<file path="src/rtl/cache_refill_ctrl.sv">
// cache_refill_ctrl: read-allocate, write-through refill controller that sits
// between a single client, a cache with registered read data, and backing memory.
// Ports: clk/rst_n (async active-low); req_* client request with valid/ready;
// rsp_* one-cycle response pulse with held data/hit; c_* cache read/write port;
// mem_* backing-memory request/grant and read-data return.
// Optional: define CACHE_REFILL_CTRL_STATS_EN to add stat_clr, hit_cnt, miss_cnt.
// Every output is a flop whose next value is decoded from the next state.
module cache_refill_ctrl #(
    parameter int DATA_WIDTH = 8,
    parameter int ADDR_WIDTH = 8
) (
    input  logic                  clk,
    input  logic                  rst_n,
    input  logic                  req_valid,
    output logic                  req_ready,
    input  logic                  req_we,
    input  logic [ADDR_WIDTH-1:0] req_addr,
    input  logic [DATA_WIDTH-1:0] req_wdata,
    output logic                  rsp_valid,
    output logic                  rsp_hit,
    output logic [DATA_WIDTH-1:0] rsp_rdata,
    output logic                  c_re,
    output logic                  c_we,
    output logic [ADDR_WIDTH-1:0] c_read_addr,
    output logic [ADDR_WIDTH-1:0] c_write_addr,
    output logic [DATA_WIDTH-1:0] c_in,
    input  logic [DATA_WIDTH-1:0] c_out,
    input  logic                  c_hit,
    output logic                  mem_req,
    output logic                  mem_we,
    output logic [ADDR_WIDTH-1:0] mem_addr,
    output logic [DATA_WIDTH-1:0] mem_wdata,
    input  logic                  mem_gnt,
    input  logic                  mem_rvalid,
    input  logic [DATA_WIDTH-1:0] mem_rdata
`ifdef CACHE_REFILL_CTRL_STATS_EN
    ,
    input  logic                  stat_clr,
    output logic [15:0]           hit_cnt,
    output logic [15:0]           miss_cnt
`endif
);

    typedef enum logic [3:0] {
        IDLE,
        LOOKUP,
        CHECK,
        MEM_REQ,
        MEM_WAIT,
        FILL,
        WR_MEM,
        WR_CACHE,
        RESP
    } state_e;

    state_e                state_q, state_d;
    logic                  we_q, we_d;
    logic [ADDR_WIDTH-1:0] addr_q, addr_d;
    logic [DATA_WIDTH-1:0] wdata_q, wdata_d;
    logic [DATA_WIDTH-1:0] rdata_q, rdata_d;
    logic                  hit_q, hit_d;

    logic                  req_ready_q, req_ready_d;
    logic                  rsp_valid_q, rsp_valid_d;
    logic                  rsp_hit_q, rsp_hit_d;
    logic [DATA_WIDTH-1:0] rsp_rdata_q, rsp_rdata_d;
    logic                  c_re_q, c_re_d;
    logic                  c_we_q, c_we_d;
    logic [ADDR_WIDTH-1:0] c_read_addr_q, c_read_addr_d;
    logic [ADDR_WIDTH-1:0] c_write_addr_q, c_write_addr_d;
    logic [DATA_WIDTH-1:0] c_in_q, c_in_d;
    logic                  mem_req_q, mem_req_d;
    logic                  mem_we_q, mem_we_d;
    logic [ADDR_WIDTH-1:0] mem_addr_q, mem_addr_d;
    logic [DATA_WIDTH-1:0] mem_wdata_q, mem_wdata_d;

    // Next state and captured request/response data.
    always_comb begin
        state_d = state_q;
        we_d    = we_q;
        addr_d  = addr_q;
        wdata_d = wdata_q;
        rdata_d = rdata_q;
        hit_d   = hit_q;
        unique case (state_q)
            IDLE: begin
                if (req_valid && req_ready_q) begin
                    we_d    = req_we;
                    addr_d  = req_addr;
                    wdata_d = req_wdata;
                    // Cleared so a write responds with zero data, no hit.
                    rdata_d = '0;
                    hit_d   = 1'b0;
                    state_d = req_we ? WR_MEM : LOOKUP;
                end
            end
            LOOKUP: state_d = CHECK;
            CHECK: begin
                if (c_hit) begin
                    rdata_d = c_out;
                    hit_d   = 1'b1;
                    state_d = RESP;
                end else begin
                    state_d = MEM_REQ;
                end
            end
            MEM_REQ: begin
                if (mem_gnt) begin
                    if (mem_rvalid) begin
                        rdata_d = mem_rdata;
                        state_d = FILL;
                    end else begin
                        state_d = MEM_WAIT;
                    end
                end
            end
            MEM_WAIT: begin
                if (mem_rvalid) begin
                    rdata_d = mem_rdata;
                    state_d = FILL;
                end
            end
            FILL: begin
                hit_d   = 1'b0;
                state_d = RESP;
            end
            WR_MEM: begin
                if (mem_gnt) begin
                    state_d = WR_CACHE;
                end
            end
            WR_CACHE: state_d = RESP;
            RESP:     state_d = IDLE;
            default:  state_d = IDLE;
        endcase
    end

    // Outputs are decoded from the next state so they appear, registered,
    // in the same cycle the FSM occupies that state.
    always_comb begin
        req_ready_d    = (state_d == IDLE);
        rsp_valid_d    = (state_d == RESP);
        rsp_rdata_d    = rsp_rdata_q;
        rsp_hit_d      = rsp_hit_q;
        if (state_d == RESP) begin
            rsp_rdata_d = rdata_d;
            rsp_hit_d   = hit_d;
        end
        c_re_d         = (state_d == LOOKUP);
        c_read_addr_d  = c_re_d ? addr_d : c_read_addr_q;
        c_we_d         = (state_d == FILL) || (state_d == WR_CACHE);
        c_write_addr_d = c_we_d ? addr_d : c_write_addr_q;
        c_in_d         = c_in_q;
        if (state_d == FILL) begin
            c_in_d = rdata_d;
        end else if (state_d == WR_CACHE) begin
            c_in_d = wdata_d;
        end
        mem_req_d      = (state_d == MEM_REQ) || (state_d == WR_MEM);
        mem_we_d       = (state_d == WR_MEM);
        mem_addr_d     = mem_req_d ? addr_d : mem_addr_q;
        mem_wdata_d    = mem_we_d ? wdata_d : mem_wdata_q;
    end

    always_ff @(posedge clk or negedge rst_n) begin
        if (!rst_n) begin
            state_q        <= IDLE;
            we_q           <= 1'b0;
            addr_q         <= '0;
            wdata_q        <= '0;
            rdata_q        <= '0;
            hit_q          <= 1'b0;
            req_ready_q    <= 1'b0;
            rsp_valid_q    <= 1'b0;
            rsp_hit_q      <= 1'b0;
            rsp_rdata_q    <= '0;
            c_re_q         <= 1'b0;
            c_we_q         <= 1'b0;
            c_read_addr_q  <= '0;
            c_write_addr_q <= '0;
            c_in_q         <= '0;
            mem_req_q      <= 1'b0;
            mem_we_q       <= 1'b0;
            mem_addr_q     <= '0;
            mem_wdata_q    <= '0;
        end else begin
            state_q        <= state_d;
            we_q           <= we_d;
            addr_q         <= addr_d;
            wdata_q        <= wdata_d;
            rdata_q        <= rdata_d;
            hit_q          <= hit_d;
            req_ready_q    <= req_ready_d;
            rsp_valid_q    <= rsp_valid_d;
            rsp_hit_q      <= rsp_hit_d;
            rsp_rdata_q    <= rsp_rdata_d;
            c_re_q         <= c_re_d;
            c_we_q         <= c_we_d;
            c_read_addr_q  <= c_read_addr_d;
            c_write_addr_q <= c_write_addr_d;
            c_in_q         <= c_in_d;
            mem_req_q      <= mem_req_d;
            mem_we_q       <= mem_we_d;
            mem_addr_q     <= mem_addr_d;
            mem_wdata_q    <= mem_wdata_d;
        end
    end

    assign req_ready    = req_ready_q;
    assign rsp_valid    = rsp_valid_q;
    assign rsp_hit      = rsp_hit_q;
    assign rsp_rdata    = rsp_rdata_q;
    assign c_re         = c_re_q;
    assign c_we         = c_we_q;
    assign c_read_addr  = c_read_addr_q;
    assign c_write_addr = c_write_addr_q;
    assign c_in         = c_in_q;
    assign mem_req      = mem_req_q;
    assign mem_we       = mem_we_q;
    assign mem_addr     = mem_addr_q;
    assign mem_wdata    = mem_wdata_q;

`ifdef CACHE_REFILL_CTRL_STATS_EN
    logic [15:0] hit_cnt_q, hit_cnt_d;
    logic [15:0] miss_cnt_q, miss_cnt_d;

    // Clear takes priority; counters stick at all-ones.
    always_comb begin
        hit_cnt_d  = hit_cnt_q;
        miss_cnt_d = miss_cnt_q;
        if (stat_clr) begin
            hit_cnt_d  = '0;
            miss_cnt_d = '0;
        end else if (state_q == CHECK) begin
            if (c_hit) begin
                if (hit_cnt_q != 16'hFFFF) begin
                    hit_cnt_d = hit_cnt_q + 16'd1;
                end
            end else if (miss_cnt_q != 16'hFFFF) begin
                miss_cnt_d = miss_cnt_q + 16'd1;
            end
        end
    end

    always_ff @(posedge clk or negedge rst_n) begin
        if (!rst_n) begin
            hit_cnt_q  <= '0;
            miss_cnt_q <= '0;
        end else begin
            hit_cnt_q  <= hit_cnt_d;
            miss_cnt_q <= miss_cnt_d;
        end
    end

    assign hit_cnt  = hit_cnt_q;
    assign miss_cnt = miss_cnt_q;
`endif

endmodule

</file>
<file path="config.mk">
export PLATFORM = asap7
export DESIGN_NAME = cache_refill_ctrl
export DESIGN_NICKNAME = d
export VERILOG_FILES = /design/src/rtl/cache_refill_ctrl.sv
export SDC_FILE = /design/constraint.sdc
export NUM_CORES = 1
export LEC_CHECK = 0
export BUFFER_PORTS_ARGS = -buffer_cell BUFx2_ASAP7_75t_R
export CAP_MARGIN = 25
export CORE_MARGIN = 3
export CORE_UTILIZATION = 61
export CORNER = BC
export CTS_BUF_LIST = BUFx8_ASAP7_75t_R
export DETAILED_ROUTE_END_ITERATION = 7
export GPL_ROUTABILITY_DRIVEN = 0
export PLACE_DENSITY = 0.84
export SLEW_MARGIN = 15
export SYNTH_ARGS = -nofsm -noshare
export SYNTH_HDL_FRONTEND = slang
export SYNTH_SLANG_ARGS = --single-unit
</file>
<file path="constraint.sdc">
# times in ps, capacitances in fF
create_clock -name clk -period 420 [get_ports clk]
set_clock_uncertainty 10 [all_clocks]
set_input_delay 84 -clock clk [delete_from_list [all_inputs] [get_ports clk]]
set_output_delay 84 -clock clk [all_outputs]
set_load 0.5 [all_outputs]
</file>
==> results.sh <==
export IMPL_status="finished, final reports clean"
export IMPL_cp_max_fo=12
export IMPL_cts_buffers_inserted=9
export IMPL_final_net_count=598
export IMPL_hold_class="reg2reg"
export IMPL_synth_cell_types=32
export IMPL_fp_dieW_microns=15.7
export IMPL_ir_drop_mv=6.34
export IMPL_synth_main_ff_cell="DFFASRHQNx1"
export IMPL_synth_seq_cells=83
export IMPL_drv_slew=0
export IMPL_synth_top_area_share=0.548
export IMPL_path_clk_slew_ps=13
export IMPL_critical_path_top_delay_family="simple AND/OR/NAND/NOR gates"
export IMPL_port_buffer_count=93
export IMPL_grt_start_max_net_pins=84
export IMPL_setup_ws_ps=121
export IMPL_pwr_share_comb=0.448
export IMPL_drc=0
export IMPL_fin_util=0.771
export IMPL_wl_m2_microns=402
export IMPL_clockPowerShare=0.147
export IMPL_fp_dieH_microns=15.7
export IMPL_post_drt_wl_per_cell_microns=1.95
export IMPL_insertion_delay_ps=41
export IMPL_p_seq_frac=0.405
export IMPL_grt_overflow=0
export IMPL_worstSetupEndpointType="flop"
export IMPL_setup_viol=0
export IMPL_path_buf_inv=2
export IMPL_grt_pass1_vias=3659
export IMPL_final_antenna_net_count=0
export IMPL_cts_repair_resized=0
export IMPL_cts_buffer_depth=2
export IMPL_htreeDepth=3
export IMPL_synth_area_top_cells="DFFASRHQNx1, AO21x1, INVx1, OA21x2, NAND2x1"
export IMPL_hold_buffers=0
export IMPL_dp_hpwl_microns=977
export IMPL_max_freq_mhz=3340
export IMPL_netlist_instances=390
export IMPL_setup_tns_ps=0
export IMPL_initial_core_util=0.629
export IMPL_path_cells="INVx1 -> AND2x2 -> AND4x1 -> AOI21x1 -> BUFx6f -> NAND2x1 -> OA21x2"
export IMPL_worst_path_max_delay_cell="DFFASRHQNx1"
export IMPL_num_rows=35
export IMPL_avgViaCountPerCell=6.16
export IMPL_yosysWarnings=1
export IMPL_switching_power_uw=519
export IMPL_io_pins=94
export IMPL_tightest_slew_ps=135
export IMPL_postCtsSetupBuffers=0
export IMPL_cts_root_buffer="BUFx8"
export IMPL_cts_tree="done"
export IMPL_worstPathRequired_ps=437
export IMPL_async_reset_ff_frac=1.00
export IMPL_crit_type="reg2reg"
export IMPL_antenna_cells=0
export IMPL_cp_slowest_stage_delay_ps=66
export IMPL_drive_above_1_share=0.303
export IMPL_place_worst_setup_slack_ps=122
export IMPL_grtUsageTotal=0.0615
export IMPL_m3WireLength_microns=542
export IMPL_switching_share=0.355
export IMPL_dieArea_sq_um=247
export IMPL_period_minus_slack_ps=299
export IMPL_slew_headroom=0.577
export IMPL_cts_sinks=83
export IMPL_grt_pass1_wl_microns=1930
export IMPL_avgSynthCellArea_sq_um=0.147
export IMPL_rsz0062_at_grt="no"
export IMPL_critPathArrivalTime_ps=316
export IMPL_yosysSeqAreaShare=0.548
export IMPL_netlist_area_sq_um=57.5
export IMPL_hold_viol_final=0
export IMPL_drv_cap=0
export IMPL_syn2layout_area_growth_pct=22.5
export IMPL_power_density_nw_per_um2=20800
export IMPL_post_synth_top_area_cell="DFFASRHQNx1"
export IMPL_dr_pass1_iters=4
export IMPL_wirelength_microns=1230
export IMPL_routed_via_count=3907
export IMPL_fin_crit_sh=0.712
export IMPL_worstSetupStartpointType="flop"
export IMPL_wl_m4_microns=167
export IMPL_coreArea_sq_um=91.3
export IMPL_p_int_uw=942
export IMPL_p_leak_nw=32.0
export IMPL_drtIter0Drc=109
-- logic make-up (layout without fill, tap and decap cells) --
group,after synthesis,in the layout,synth area share
AOI/OAI and AO/OA,112,112,0.203
buffers and inverters,97,189,0.0939
other,1,83,0.000761
and+or+nand+nor,97,97,0.155
DFF,83,83,0.548
-- placed cells by master (no fill, tap or decap) --
cell type	count
NAND2x1	28
AOI21x1	3
OR3x1	2
OAI21x1	16
AND2x2	17
AOI22x1	8
INVx1	73
INVx5	2
OR4x1	5
AO211x2	1
TIEHIx1	83
AO21x1	51
OA21x2	27
AND3x1	2
BUFx2	93
DFFASRHQNx1	83
OR5x1	1
BUFx6f	2
AO32x1	1
OA211x2	2
BUFx3	2
NOR2x1	28
NOR2x2	1
AO221x1	2
INVx3	2
AND4x1	5
BUFx8	9
NOR3x1	1
NAND2x2	2
INVx2	6
OR2x2	5
AOI211x1	1
-- metal layers --
| metal | up-vias | global-route usage |
|---|---|---|
| M1 | 1488 | - |
| M2 | 2071 | 0.127 |
| M5 | 2 | 0.0394 |
| M6 | 0 | 0 |
| M7 | - | 0 |
| M3 | 273 | 0.109 |
| M4 | 73 | 0.0294 |
-- worst reg2reg max path, delay by kind of cell (launching register included) --
kind | cells | stage delay [ps]
simple gates | 3 | 90
buf+inv | 2 | 60
compound gates | 2 | 59
flops | 1 | 66
-- per-stage QoR --
stage               instance area, sq um  std cells  hold slack, ps  power (mW)
floorplan                           61.0        472            25.2        1.10
global placement                    68.2        617            26.4        1.25
detailed placement                  68.3        618            26.7        1.26
CTS                                 70.4        634            26.9        1.47
global route                        70.4        634            27.8        1.52
finish                              70.4        634            26.7        1.46
-- state kept, by name, indices dropped and copies added, names as in the netlist --
register,cells
c_we,1
req_ready,1
wdata_q,8
mem_wdata,8
rsp_rdata,8
rdata_q,8
c_write_addr,8
state_q,3
mem_req,1
rsp_hit,1
mem_we,1
hit_q,1
mem_addr,8
rsp_valid,1
addr_q,8
c_in,8
c_re,1
c_read_addr,8
-- power groups by stage --
stage	clock (mW)	sequential, mW	combinational (mW)
CTS	0.216	0.593	0.665
global route	0.225	0.600	0.698
floorplan	0	0.575	0.522
detailed placement	0	0.599	0.663
finish	0.215	0.592	0.654
global placement	0	0.597	0.649
-- cell usage after synthesis (3+ instances only) --
master / count
AO21x1: 51
NOR2x1: 28
AND2x2: 17
OA21x2: 27
OR2x2: 5
INVx1: 73
AOI21x1: 3
BUFx6f: 3
OR4x1: 5
NAND2x1: 28
BUFx2: 14
AND4x1: 5
OAI21x1: 16
AOI22x1: 8
DFFASRHQNx1: 83
-- layout make-up --
class	count	area [sq um]
Clock inverter	7	0.510
Timing Repair Buffer	97	7.25
Sequential cell	83	31.5
Clock buffer	9	1.57
Inverter	76	3.38
Fill cell	459	20.9
Tap cell	70	2.04
Tie cell	83	3.63
Multi-Input combinational cell	209	20.6
-- final timing paths --
| check | depth (start not counted) | from | endpoint | slack [ps] |
|---|---|---|---|---|
| worst max register to register | 7 | state_q[1] | rsp_rdata[0] | 121 |
| min in group asynchronous | 2 | rst_n | c_read_addr[0] | 48 |
| max in group asynchronous | 2 | rst_n | rsp_rdata[1] | 308 |
| worst min register to register | 1 | rdata_q[0] | rdata_q[0] | 27 |
| worst max-delay path | 7 | state_q[1] | rsp_rdata[0] | 121 |
| worst min-delay path | 1 | rdata_q[0] | rdata_q[0] | 27 |
(Power assumes the default switching activity.)
